This run uses the IHP SG13G2 PDK with a modified .lib file. The gates' delay, capacitance and power values were changed, so the results differ from those of the original IHP SG13G2. The other PDK files (.lef, .gds, wire RC) are unchanged.

<file path="config.mk">
export PLATFORM = ihp-sg13g2
export DESIGN_NAME = bcd2bin16
export DESIGN_NICKNAME = d
export VERILOG_FILES = /design/src/rtl/bcd2bin16_pkg.sv /design/src/rtl/bcd2bin16_nibble_adj.sv /design/src/rtl/bcd2bin16.sv
export SDC_FILE = /design/constraint.sdc
export NUM_CORES = 1
export LEC_CHECK = 0
export BUFFER_PORTS_ARGS = -buffer_cell sg13g2_buf_4
export CAP_MARGIN = 40
export CORE_ASPECT_RATIO = 0.6
export CORE_MARGIN = 24
export CORE_UTILIZATION = 56
export DETAILED_ROUTE_END_ITERATION = 10
export GPL_TIMING_DRIVEN = 0
export LIB_FILES = /design/modified/sg13g2_stdcell_typ_1p20V_25C.lib
export MAX_ROUTING_LAYER = Metal4
export PLACE_DENSITY = 0.89
export SETUP_SLACK_MARGIN = 0.15
export SYNTH_ARGS = -nofsm -noshare
export SYNTH_HDL_FRONTEND = slang
export SYNTH_SLANG_ARGS = --single-unit
export TNS_END_PERCENT = 10
</file>
<file path="constraint.sdc">
create_clock -name clk -period 2.25 [get_ports clk]
set_input_delay 0.225 -clock clk [delete_from_list [all_inputs] [get_ports clk]]
set_output_delay 0.225 -clock clk [all_outputs]
set_load 0.005 [all_outputs]
</file>
<file path="src/rtl/bcd2bin16_pkg.sv">
// Shared types and constants for the 5-digit BCD to 16-bit binary converter.
package bcd2bin16_pkg;

  typedef enum logic [1:0] {
    IDLE  = 2'd0,
    SHIFT = 2'd1,
    DONE  = 2'd2
  } state_e;

  localparam int unsigned ITER    = 16;
  localparam int unsigned DIGITS  = 5;
  localparam int unsigned BIN_W   = 16;
  localparam int unsigned BCD_W   = 4 * DIGITS;
  localparam int unsigned WORK_W  = BCD_W + BIN_W;
  localparam int unsigned CNT_W   = 5;
  localparam int unsigned MAX_VAL = 65535;

  localparam logic [3:0] MAX_DIGIT = 4'd9;

endpackage

</file>
<file path="src/rtl/bcd2bin16_nibble_adj.sv">
// Per-digit correction after a right shift: values >= 8 lose 3 (4-bit modular).
module bcd_nibble_adj (
  input  logic [3:0] x_i,
  output logic [3:0] y_c_o
);

  assign y_c_o = (x_i >= 4'd8) ? (x_i - 4'd3) : x_i;

endmodule

</file>
<file path="src/rtl/bcd2bin16.sv">
// Serial BCD-to-binary converter (shift right, subtract 3), 16 shifts per result.
// Optional digit/overflow checking is enabled by defining BCD2BIN_CHECK_EN.
module bcd2bin16
  import bcd2bin16_pkg::*;
(
  input  logic             clk,
  input  logic             rst_n,
  input  logic             start,
  input  logic [3:0]       bcd0,
  input  logic [3:0]       bcd1,
  input  logic [3:0]       bcd2,
  input  logic [3:0]       bcd3,
  input  logic [3:0]       bcd4,
  output logic             busy,
  output logic             done,
  output logic [BIN_W-1:0] bin,
  output logic             err
);

  state_e            state_q;
  logic [CNT_W-1:0]  cnt_q;
  logic [WORK_W-1:0] work_q;
  logic [WORK_W-1:0] work_d;
  logic [WORK_W-1:0] shifted_c;
  logic [BCD_W-1:0]  bcd_adj_c;
  logic [BIN_W-1:0]  bin_q;
  logic              busy_q;
  logic              done_q;
  logic              err_q;
  logic              fin_err_c;
  logic              last_c;
  logic              accept_c;

  assign accept_c  = (state_q == IDLE) && start;
  assign shifted_c = {1'b0, work_q[WORK_W-1:1]};

  // Independent correction per BCD digit; no carry crosses digit boundaries.
  for (genvar g = 0; g < int'(DIGITS); g++) begin : g_adj
    bcd_nibble_adj u_adj (
      .x_i   (shifted_c[BIN_W + 4*g +: 4]),
      .y_c_o (bcd_adj_c[4*g +: 4])
    );
  end

  assign work_d = {bcd_adj_c, shifted_c[BIN_W-1:0]};
  assign last_c = (cnt_q == CNT_W'(ITER - 1));

`ifdef BCD2BIN_CHECK_EN
  logic dig_err_q;
  logic load_err_c;

  assign load_err_c = (bcd0 > MAX_DIGIT) | (bcd1 > MAX_DIGIT) | (bcd2 > MAX_DIGIT) |
                      (bcd3 > MAX_DIGIT) | (bcd4 > MAX_DIGIT);

  // Invalid digits are only observable at load time, so remember them.
  always_ff @(posedge clk or negedge rst_n) begin
    if (!rst_n) begin
      dig_err_q <= 1'b0;
    end else if (accept_c) begin
      dig_err_q <= load_err_c;
    end
  end

  // A nonzero residual BCD field means the value exceeded MAX_VAL.
  assign fin_err_c = dig_err_q | (|work_d[WORK_W-1:BIN_W]);
`else
  assign fin_err_c = 1'b0;
`endif

  // Conversion FSM with registered outputs.
  always_ff @(posedge clk or negedge rst_n) begin
    if (!rst_n) begin
      state_q <= IDLE;
      cnt_q   <= '0;
      work_q  <= '0;
      bin_q   <= '0;
      busy_q  <= 1'b0;
      done_q  <= 1'b0;
      err_q   <= 1'b0;
    end else begin
      done_q <= 1'b0;
      case (state_q)
        IDLE: begin
          if (accept_c) begin
            work_q  <= {bcd4, bcd3, bcd2, bcd1, bcd0, BIN_W'(0)};
            cnt_q   <= '0;
            busy_q  <= 1'b1;
            state_q <= SHIFT;
          end
        end
        SHIFT: begin
          work_q <= work_d;
          cnt_q  <= cnt_q + CNT_W'(1);
          if (last_c) begin
            state_q <= DONE;
            done_q  <= 1'b1;
            bin_q   <= fin_err_c ? '0 : work_d[BIN_W-1:0];
            err_q   <= fin_err_c;
          end
        end
        DONE: begin
          state_q <= IDLE;
          busy_q  <= 1'b0;
        end
        default: begin
          state_q <= IDLE;
          busy_q  <= 1'b0;
        end
      endcase
    end
  end

  assign busy = busy_q;
  assign done = done_q;
  assign bin  = bin_q;
  assign err  = err_q;

endmodule

</file>
<file path="ihp-sg13g2_excerpts/config.mk">
# From ihp-sg13g2/config.mk (excerpt)
# The design's config.mk overrides what is set with ?=.
export DONT_USE_CELLS += \
sg13g2_lgcp_1 \
sg13g2_sighold \
sg13g2_slgcp_1 \
sg13g2_dfrbp_2
export IO_PLACER_V ?= Metal2
export IO_PLACER_H ?= Metal3
export MIN_ROUTING_LAYER    ?= Metal2
export MAX_ROUTING_LAYER    ?= Metal5
</file>
<file path="ihp-sg13g2_excerpts/tech.lef">
# From ihp-sg13g2/lef/sg13g2_tech.lef (excerpt)
LAYER Metal1
  TYPE ROUTING ;
  DIRECTION HORIZONTAL ;
  PITCH 0.42 ;
  WIDTH 0.16 ;
END Metal1
LAYER Metal2
  TYPE ROUTING ;
  DIRECTION VERTICAL ;
  PITCH 0.48 ;
  WIDTH 0.20 ;
END Metal2
LAYER Metal3
  TYPE ROUTING ;
  DIRECTION HORIZONTAL ;
  PITCH 0.42 ;
  WIDTH 0.20 ;
END Metal3
LAYER Metal4
  TYPE ROUTING ;
  DIRECTION VERTICAL ;
  PITCH 0.48 ;
  WIDTH 0.20 ;
END Metal4
LAYER Metal5
  TYPE ROUTING ;
  DIRECTION HORIZONTAL ;
  PITCH 0.42 ;
  WIDTH 0.20 ;
END Metal5
# From ihp-sg13g2/lef/sg13g2_stdcell.lef (excerpt)
SITE CoreSite
  CLASS CORE ;
  SIZE 0.48 BY 3.78 ;
END CoreSite
</file>
<file path="ihp-sg13g2_excerpts/setRC.tcl">
# From ihp-sg13g2/setRC.tcl (excerpt)
# kohm/um and pF/um, for estimates until the routed wires are extracted.
set_layer_rc -layer Metal2 -resistance 2.53519E-03 -capacitance 1.69121E-04
set_layer_rc -layer Metal3 -resistance 1.54329E-03 -capacitance 1.82832E-04
set_layer_rc -layer Metal4 -resistance 6.31424E-04 -capacitance 1.66454E-04
set_layer_rc -layer Metal5 -resistance 6.84051E-04 -capacitance 8.57431E-05
set_wire_rc -signal -resistance 2.07259E-03 -capacitance 1.73072E-04
set_wire_rc -clock -resistance 2.48603E-03 -capacitance 1.44812E-04
</file>
<file path="ihp-sg13g2_excerpts/modified/cells.lib">
/* Modified .lib (not the original IHP SG13G2 values) */
/* Excerpt of the modified library that the flow read. Cells: for some kinds of gate, the type with
   the most instances after synthesis. Some cells of the worst setup path after synthesis are
   included. Delay tables are given for some arcs of that path, cut to the rows and columns near its
   slews and loads. Where several tables fit an arc's edges, the slowest sets its delay; tables that
   set no delay on this path are left out. Further tables are examples, with their first few index
   points only. Everything else is left out. */
/* /design/modified/sg13g2_stdcell_typ_1p20V_25C.lib (modified) */
library (sg13g2_stdcell_typ_1p20V_25C) {
  delay_model : table_lookup;
  capacitive_load_unit (1,pf);
  leakage_power_unit : "1pW";
  time_unit : "1ns";
  voltage_unit : "1V";
  nom_voltage : 1.2;
  power_lut_template (POWER_7x7ds1) {
    variable_1 : input_transition_time;
    variable_2 : total_output_net_capacitance;
  }
  lu_table_template (TIMING_DELAY_7x7ds1) {
    variable_1 : input_net_transition;
    variable_2 : total_output_net_capacitance;
  }
  power_lut_template (passive_POWER_7x1ds1) {
    variable_1 : input_transition_time;
  }
  cell (sg13g2_a22oi_1) {
    area : 10.8486;
    cell_leakage_power : 94.4282;
    pin (Y) {
      direction : "output";
      function : "!((A1*A2)+(B1*B2))";
      timing () {
        related_pin : "A1";
        timing_sense : negative_unate;
        timing_type : combinational;
        cell_rise (TIMING_DELAY_7x7ds1) {
          index_1 ("0.0186, 0.0966");
          index_2 ("0.001, 0.0234, 0.039");
          values ( \
            "0.104365, 0.358111, 0.53218", \
            "0.158314, 0.422392, 0.597181" \
          );
        }
      }
      internal_power () {
        related_pin : "B2";
        rise_power (POWER_7x7ds1) {
          index_1 ("0.0186, 0.0966, 0.174");
          index_2 ("0.001, 0.0234");
          values ( \
            "0.00521139, 0.00570349", \
            "0.0046781, 0.00524812", \
            "0.00478364, 0.00520903" \
          );
        }
      }
    }
    pin (A1) {
      direction : "input";
      capacitance : 0.00350708;
      rise_capacitance : 0.00348104;
      fall_capacitance : 0.00353311;
    }
    pin (A2) {
      direction : "input";
      capacitance : 0.00349813;
      rise_capacitance : 0.00355618;
      fall_capacitance : 0.00344009;
    }
    pin (B1) {
      direction : "input";
      capacitance : 0.00343279;
      rise_capacitance : 0.00358781;
      fall_capacitance : 0.00327779;
    }
    pin (B2) {
      direction : "input";
      capacitance : 0.00340739;
      rise_capacitance : 0.00347903;
      fall_capacitance : 0.00333576;
    }
  }
  cell (sg13g2_and3_1) {
    area : 12.7008;
    cell_leakage_power : 137.862;
    pin (X) {
      direction : "output";
      function : "(A*B*C)";
      timing () {
        related_pin : "A";
        timing_sense : positive_unate;
        timing_type : combinational;
        cell_rise (TIMING_DELAY_7x7ds1) {
          index_1 ("0.0186, 0.0966");
          index_2 ("0.001, 0.0234");
          values ( \
            "0.142942, 0.263158", \
            "0.193503, 0.314531" \
          );
        }
      }
    }
    pin (A) {
      direction : "input";
      capacitance : 0.00240893;
      rise_capacitance : 0.00240217;
      fall_capacitance : 0.00241569;
    }
    pin (B) {
      direction : "input";
      capacitance : 0.00238869;
      rise_capacitance : 0.0024287;
      fall_capacitance : 0.00234868;
    }
    pin (C) {
      direction : "input";
      capacitance : 0.00239636;
      rise_capacitance : 0.00244778;
      fall_capacitance : 0.00234493;
    }
  }
  cell (sg13g2_buf_2) {
    area : 9.072;
    cell_leakage_power : 154.313;
    pin (X) {
      direction : "output";
      function : "A";
    }
    pin (A) {
      direction : "input";
      capacitance : 0.00301215;
      rise_capacitance : 0.00306245;
      fall_capacitance : 0.00296185;
    }
  }
  cell (sg13g2_buf_8) {
    area : 23.5872;
    pin (X) {
      direction : "output";
      function : "A";
      timing () {
        related_pin : "A";
        timing_sense : positive_unate;
        timing_type : combinational;
        cell_rise (TIMING_DELAY_7x7ds1) {
          index_1 ("0.3294, 0.6408");
          index_2 ("0.001, 0.1872");
          values ( \
            "0.252304, 0.384231", \
            "0.33273, 0.480328" \
          );
        }
      }
    }
    pin (A) {
      direction : "input";
      capacitance : 0.00985065;
      rise_capacitance : 0.0100152;
      fall_capacitance : 0.00968613;
    }
  }
  cell (sg13g2_dfrbpq_1) {
    area : 48.9888;
    cell_leakage_power : 408.413;
    pin (Q) {
      direction : "output";
      function : "IQ";
      timing () {
        related_pin : "CLK";
        timing_sense : non_unate;
        timing_type : rising_edge;
        cell_rise (TIMING_DELAY_7x7ds1) {
          index_1 ("0.0186, 0.0966");
          index_2 ("0.001, 0.0234, 0.039");
          values ( \
            "0.271983, 0.385507, 0.460877", \
            "0.337356, 0.451881, 0.527453" \
          );
        }
      }
    }
    pin (CLK) {
      direction : "input";
      capacitance : 0.00301895;
      rise_capacitance : 0.00323659;
      fall_capacitance : 0.00276504;
      internal_power () {
        rise_power (passive_POWER_7x1ds1) {
          index_1 ("0.0186, 0.0966, 0.174");
          values ( \
            "0.0111573, 0.0107671, 0.0107938" \
          );
        }
      }
    }
    pin (D) {
      direction : "input";
      capacitance : 0.00154739;
      rise_capacitance : 0.00153639;
      fall_capacitance : 0.00155839;
    }
    pin (RESET_B) {
      direction : "input";
      capacitance : 0.00554446;
      rise_capacitance : 0.00555528;
      fall_capacitance : 0.00553543;
    }
    ff (IQ,IQN) {
      clear : "RESET_B'";
      clocked_on : "CLK";
      next_state : "D";
    }
  }
  cell (sg13g2_inv_1) {
    area : 5.4432;
    cell_leakage_power : 37.8019;
    pin (Y) {
      direction : "output";
      function : "!(A)";
      timing () {
        related_pin : "A";
        timing_sense : negative_unate;
        timing_type : combinational;
        cell_rise (TIMING_DELAY_7x7ds1) {
          index_1 ("0.0186, 0.0966");
          index_2 ("0.001, 0.0234, 0.039");
          values ( \
            "0.0351656, 0.145174, 0.219114", \
            "0.0681151, 0.217818, 0.294705" \
          );
        }
      }
    }
    pin (A) {
      direction : "input";
      capacitance : 0.0028101;
      rise_capacitance : 0.00286082;
      fall_capacitance : 0.0027594;
    }
  }
  cell (sg13g2_mux2_1) {
    area : 18.144;
    cell_leakage_power : 204.461;
    pin (X) {
      direction : "output";
      function : "(!S*A0)+(S*A1)";
      timing () {
        related_pin : "S";
        timing_sense : negative_unate;
        timing_type : combinational;
        when : "(A0 * !A1)";
        cell_fall (TIMING_DELAY_7x7ds1) {
          index_1 ("0.0186, 0.0966");
          index_2 ("0.001, 0.0234, 0.039");
          values ( \
            "0.238404, 0.352056, 0.414195", \
            "0.295826, 0.409355, 0.471703" \
          );
        }
      }
      internal_power () {
        related_pin : "S";
        rise_power (POWER_7x7ds1) {
          index_1 ("0.0186, 0.0966");
          index_2 ("0.001, 0.0234, 0.039");
          values ( \
            "0.00953061, 0.00993024, 0.00995911", \
            "0.0094347, 0.00981407, 0.00987539" \
          );
        }
      }
    }
    pin (A0) {
      direction : "input";
      capacitance : 0.00250249;
      rise_capacitance : 0.00254071;
      fall_capacitance : 0.00246427;
    }
    pin (A1) {
      direction : "input";
      capacitance : 0.00259615;
      rise_capacitance : 0.00263421;
      fall_capacitance : 0.00255809;
    }
    pin (S) {
      direction : "input";
      capacitance : 0.00454528;
      rise_capacitance : 0.00458693;
      fall_capacitance : 0.00450363;
    }
  }
  cell (sg13g2_nand2_1) {
    area : 7.2576;
    cell_leakage_power : 52.8096;
    pin (Y) {
      direction : "output";
      function : "!(A*B)";
    }
    pin (A) {
      direction : "input";
      capacitance : 0.00245304;
      rise_capacitance : 0.00248849;
      fall_capacitance : 0.00241759;
    }
    pin (B) {
      direction : "input";
      capacitance : 0.0025314;
      rise_capacitance : 0.00263163;
      fall_capacitance : 0.00243117;
    }
  }
  cell (sg13g2_nand4_1) {
    area : 10.8864;
    pin (Y) {
      direction : "output";
      function : "!(A*B*C*D)";
      timing () {
        related_pin : "B";
        timing_sense : negative_unate;
        timing_type : combinational;
        cell_fall (TIMING_DELAY_7x7ds1) {
          index_1 ("0.0966, 0.174");
          index_2 ("0.001, 0.0234");
          values ( \
            "0.135946, 0.393715", \
            "0.16175, 0.436233" \
          );
        }
      }
    }
    pin (A) {
      direction : "input";
      capacitance : 0.00244038;
      rise_capacitance : 0.0024671;
      fall_capacitance : 0.00241364;
    }
    pin (B) {
      direction : "input";
      capacitance : 0.00255879;
      rise_capacitance : 0.00264093;
      fall_capacitance : 0.00247664;
    }
    pin (C) {
      direction : "input";
      capacitance : 0.00257471;
      rise_capacitance : 0.00266766;
      fall_capacitance : 0.00248176;
    }
    pin (D) {
      direction : "input";
      capacitance : 0.00254944;
      rise_capacitance : 0.00265308;
      fall_capacitance : 0.00244581;
    }
  }
  cell (sg13g2_nor3_1) {
    area : 9.072;
    cell_leakage_power : 58.9521;
    pin (Y) {
      direction : "output";
      function : "!(A+B+C)";
    }
    pin (A) {
      direction : "input";
      capacitance : 0.00373362;
      rise_capacitance : 0.00368296;
      fall_capacitance : 0.00378426;
    }
    pin (B) {
      direction : "input";
      capacitance : 0.0037476;
      rise_capacitance : 0.00373569;
      fall_capacitance : 0.00375953;
    }
    pin (C) {
      direction : "input";
      capacitance : 0.00359446;
      rise_capacitance : 0.00369046;
      fall_capacitance : 0.00349846;
    }
  }
  cell (sg13g2_nor3_2) {
    area : 16.3296;
    pin (Y) {
      direction : "output";
      function : "!(A+B+C)";
      timing () {
        related_pin : "C";
        timing_sense : negative_unate;
        timing_type : combinational;
        cell_rise (TIMING_DELAY_7x7ds1) {
          index_1 ("0.174, 0.3294");
          index_2 ("0.001, 0.0468");
          values ( \
            "0.102225, 0.382407", \
            "0.126133, 0.454826" \
          );
        }
      }
    }
    pin (A) {
      direction : "input";
      capacitance : 0.00714202;
      rise_capacitance : 0.00706045;
      fall_capacitance : 0.00722358;
    }
    pin (B) {
      direction : "input";
      capacitance : 0.00713223;
      rise_capacitance : 0.00713019;
      fall_capacitance : 0.00713427;
    }
    pin (C) {
      direction : "input";
      capacitance : 0.00690909;
      rise_capacitance : 0.00712151;
      fall_capacitance : 0.00669667;
    }
  }
  cell (sg13g2_o21ai_1) {
    area : 9.072;
    cell_leakage_power : 72.1848;
    pin (Y) {
      direction : "output";
      function : "!((A1+A2)*B1)";
      timing () {
        related_pin : "A1";
        timing_sense : negative_unate;
        timing_type : combinational;
        cell_rise (TIMING_DELAY_7x7ds1) {
          index_1 ("0.0186, 0.0966");
          index_2 ("0.001, 0.0234, 0.039");
          values ( \
            "0.124325, 0.415946, 0.61563", \
            "0.177348, 0.47622, 0.67643" \
          );
        }
      }
    }
    pin (A1) {
      direction : "input";
      capacitance : 0.003911;
      rise_capacitance : 0.00401845;
      fall_capacitance : 0.00380355;
    }
    pin (A2) {
      direction : "input";
      capacitance : 0.0038751;
      rise_capacitance : 0.00409195;
      fall_capacitance : 0.00365825;
    }
    pin (B1) {
      direction : "input";
      capacitance : 0.00372317;
      rise_capacitance : 0.00382756;
      fall_capacitance : 0.00361878;
    }
  }
  cell (sg13g2_tielo) {
    area : 7.2576;
    cell_leakage_power : 65.3682;
    pin (L_LO) {
      direction : "output";
      function : "0";
    }
  }
  cell (sg13g2_xor2_1) {
    area : 14.5152;
    cell_leakage_power : 116.435;
    pin (X) {
      direction : "output";
      function : "(A^B)";
      timing () {
        related_pin : "A";
        timing_sense : non_unate;
        timing_type : combinational;
        cell_rise (TIMING_DELAY_7x7ds1) {
          index_1 ("0.0186, 0.0966, 0.174");
          index_2 ("0.001, 0.0234");
          values ( \
            "0.0816294, 0.265027", \
            "0.121402, 0.311036", \
            "0.145741, 0.349766" \
          );
        }
      }
    }
    pin (A) {
      direction : "input";
      capacitance : 0.00511329;
      rise_capacitance : 0.00517415;
      fall_capacitance : 0.00505242;
    }
    pin (B) {
      direction : "input";
      capacitance : 0.00457069;
      rise_capacitance : 0.00464293;
      fall_capacitance : 0.00449846;
    }
  }
}
</file>
Results with the modified .lib:
## The excerpt's cells in the synthesized netlist

Cells by type:

| cell type | count | area of all instances (um2) |
|---|---|---|
| dfrbpq_1 | 60 | 2939.3 |
| inv_1 | 32 | 174.2 |
| a22oi_1 | 23 | 249.5 |
| nand2_1 | 23 | 166.9 |
| o21ai_1 | 16 | 145.2 |
| mux2_1 | 13 | 235.9 |
| xor2_1 | 9 | 130.6 |
| buf_2 | 9 | 81.6 |
| nor3_1 | 8 | 72.6 |
| and3_1 | 2 | 25.4 |
| nand4_1 | 2 | 21.8 |
| buf_8 | 1 | 23.6 |
| nor3_2 | 1 | 16.3 |
| tielo | 1 | 7.3 |
| types not in the excerpt (11) | 55 | 645.9 |
| all cells | 255 | 4936.1 |

## Worst setup path after synthesis, arc by arc

OpenSTA, ideal clock, no wires.

- Path kind: reg2reg
- Clock arrival at the launching flip-flop: 0.0000 ns

Arcs:

| cell type | arc | transitions | input slew (ns) | fanout | output load (pF) | cell delay (ns) |
|---|---|---|---|---|---|---|
| dfrbpq_1 | CLK to Q | rise to rise | 0.0000 | 6 | 0.0190 | 0.3475 |
| nand4_1 | B to Y | rise to fall | 0.1501 | 3 | 0.0126 | 0.2936 |
| nor3_2 | C to Y | fall to rise | 0.2570 | 9 | 0.0466 | 0.4201 |
| buf_8 | A to X | rise to rise | 0.4154 | 10 | 0.0416 | 0.3042 |
| mux2_1 | S to X | rise to fall | 0.0824 | 1 | 0.0016 | 0.2882 |

- Arrival time: 1.6535 ns
- Data required time: 2.0229 ns
- Slack: 0.3694 ns

Results with the modified .lib:
==> metrics.md <==
| Metric | Value |
|---|---|
| Antenna cells | `0` |
| Gr usage total | `9.96%` |
| Max-fanout violation count | `1` |
| Worst Skew | `a little over 5 ps` |
| Synth cell types | `25` |
| Vias | `2320` |
| Sequential share of the synthesized area | `around three fifths` |
| Crit path DAT | `between 2000 and 2500 ps` |
| Final min period | `around 2100 ps` |
| Req. time, crit path | `~2600 ps` |
| Critical Path Source Type | `flop` |
| Most frequent cells in the layout | `57 x dfrbpq_1, 48 x buf_4, 31 x inv_1, 24 x buf_1` |
| Sequential Power Share | `about 50%` |
| Worst skew pair latency | `slightly above 600 ps` |
| Tightest Pin Transition | `between 400 and 500 ps` |
| Routed wl Metal4 | `708 um` |
| Initial core utilization | `about 60%` |
| R2R depth | `7` |
| Core area | `a little over 8000 um2` |
| # DRC | `0` |
| Logic pwr share | `28.7%` |
| Run status | `complete, but fails checks` |
| Tap cells | `0` |
| Initial antenna violation count | `0` |
| Metal2 WL | `5110 um` |
| Maxcap violations | `0` |
| Sw power | `about 1.1 mW` |
| Syn nets | `roughly 280` |
| Dpl cells | `roughly 320` |
| GP Congestion | `0.614` |
| Yosys reg bits | `60` |
| GRT overflow | `0` |
| Crit share post-route | `93.0%` |
| Fillcell total | `between 200 and 300` |
| Slew HR | `~83%` |
| Vias in the first global route | `2317` |
| Port Buffers | `40` |
| CP Capture Type | `flop` |
| CTS H-tree lvls | `4` |
| Clk pwr share | `21.1%` |
| Antenna Nets Post-Route | `0` |
| IO Pins | `42` |
| Leakage | `roughly 170 nW` |
| Final setup viols | `0` |
| R2R setup slack | `160 ps` |
| Pint | `3.54 mW` |
| Top achievable clock speed | `around 480 MHz` |
| Syn Inst Count | `255` |
| Setup CP Type | `flop to flop` |
| Placement Rows | `18` |
| Root Driver | `buf_4` |
| CTS clock-pin slew for the worst setup and hold paths | `~70 ps` |
| Most common cell after layout, fill and taps aside | `dfrbpq_1` |
| Hold WS | `44.2 ps` |
| Sw frac | `about a quarter` |
| Core Util, Final | `between 70 and 80%` |
| Fin cells | `352` |
| Final nets | `about 370` |
| Hold depth | `3` |
| Post-Syn Area | `4940 um2` |
| Hold Violations, Final | `0` |
| Metal3 Routed Length | `4830 um` |
| CTS tree | `done` |
| Pin count of the biggest net entering global routing | `17` |
| Path category of the worst min-delay check | `input port to flop` |
| Chip height | `~120 um` |
| RSZ-0062 raised after global routing | `true` |
| First-pass GRT wire length | `~16000 um` |
| Slew Viols, Final | `0` |
| HPWL Detailed | `approximately 7500 um` |
| Final WL | `around 11000 um` |
| Fraction of layout instances using a drive strength above 1 | `approximately 28%` |
| Post-DR vias/cell | `6.59` |
| CTS max path bufs | `2` |
| Avg Cell Area, Syn | `19.4 um2` |
| Failing checks | `max-fanout violations` |
| CP max FO | `8` |
| Power per Cell Area | `approximately 730 nW/um2` |
| Die width | `169 um` |
| Post-DR wirelength/cell | `between 30 and 40 um` |
| Number of clock sinks | `60` |
| Number of CTS-inserted buffers | `17` |
| Initial DRC count | `249` |
| Worst VDD drop | `between 9000 and 10000 uV` |
| Initial DRT Pass Iterations | `4` |
| Area growth syn-to-layout | `28.8%` |
| DIE AREA | `about 20000 um2` |
| Synthesis Warnings | `1` |
[state kept, by name (all words and copies together) (netlist names)]
name,cells
work_q,35
state_q,2
busy,1
bin,16
cnt_q,5
done,1
[worst paths after layout]
path / from / endpoint
max in group asynchronous: rst_n / done$_DFF_PN0_
max reg2reg: state_q[0]$_DFFE_PN0P_ / work_q[13]$_DFFE_PN0P_
max: state_q[0]$_DFFE_PN0P_ / work_q[13]$_DFFE_PN0P_
min in group asynchronous: rst_n / work_q[9]$_DFFE_PN0P_
min: bcd1[1] / work_q[21]$_DFFE_PN0P_
min reg2reg: work_q[34]$_DFFE_PN0P_ / work_q[34]$_DFFE_PN0P_
[per-layer routing]
metal   track usage, %  part of all wire [%]  vias to the layer above
Metal1               -                     -                     1118
Metal2            17.6                    48                     1081
Metal3            11.7                    45                      121
Metal4          0.0227                   6.6                        0
Metal5               -                     0                        -
[power by group through the flow]
| stage | combinational, mW | sequential, mW | clock [mW] |
|---|---|---|---|
| global placement | 1.12 | 2.32 | 0 |
| detailed placement | 1.20 | 2.35 | 0 |
| floorplan | 0.818 | 2.27 | 0 |
| finish | 1.34 | 2.34 | 0.983 |
| global route | 1.45 | 2.38 | 1.04 |
| CTS | 1.27 | 2.33 | 0.992 |
[critical path, stage by stage, from the launching register on]
cell and delay (ps):
dfrbpq_1 410, buf_2 230, buf_4 230, nor2b_2 230, buf_2 230, buf_4 240
a22oi_1 180, inv_1 120
[area by class of cell]
class / instances / area [um2] / share of cell area [%]
Timing Repair Buffer: 76 / 962 / 15.1
Multi-Input combinational cell: 147 / 1680 / 26.4
Tie cell: 1 / 7.26 / 0.114
Inverter: 32 / 176 / 2.77
Clock buffer: 21 / 428 / 6.73
Buffer: 15 / 163 / 2.57
Sequential cell: 60 / 2940 / 46.3
[kinds of logic after synthesis]
family	after synthesis	share of synthesized area [%]
AO/OA/AOI/OAI	56	12.1
XOR/XNOR	12	3.53
flip-flops	60	59.5
other	1	0.147
buffers and inverters	47	6.40
AND/OR/NAND/NOR	57	9.81
multiplexers	22	8.42
[synth_stat cells]
library cell / number / area, um2
nor3_1: 8 / 72.6
dfrbpq_1: 60 / 2940
nor4_1: 2 / 21.8
mux2_2: 9 / 180
o21ai_1: 16 / 145
nand3_1: 5 / 45.4
buf_1: 5 / 36.3
xnor2_1: 3 / 43.5
nand2b_1: 4 / 36.3
nor2_1: 7 / 50.8
a22oi_1: 23 / 250
buf_8: 1 / 23.6
nand2_1: 23 / 167
inv_1: 32 / 174
mux2_1: 13 / 236
buf_2: 9 / 81.6
and3_1: 2 / 25.4
nor3_2: 1 / 16.3
a21o_1: 2 / 25.4
nand4_1: 2 / 21.8
xor2_1: 9 / 131
nor2b_1: 3 / 27.2
a221oi_1: 8 / 116
tielo: 1 / 7.26
a21oi_1: 7 / 63.5
[stage by stage]
step	setup TNS, ps	setup WS [ps]	area, um2	total power, mW
floorplan	0	369	4940	3.09
global placement	0	111	5520	3.44
detailed placement	-7680	-442	5680	3.55
CTS	0	90.4	6280	4.59
global route	-8.42	-8.42	6360	4.87
finish	0	158	6360	4.66
[what timing repair did]
action                                 in CTS  in global routing
pin swaps                                   3                  2
hold buffers                                4                  0
resized for setup                          19                 11
endpoints found under the hold margin       4                  0
setup buffers                               8                  2
setup endpoints to repair                  45                 46
Note: power is estimated with default switching activity, not from simulation.
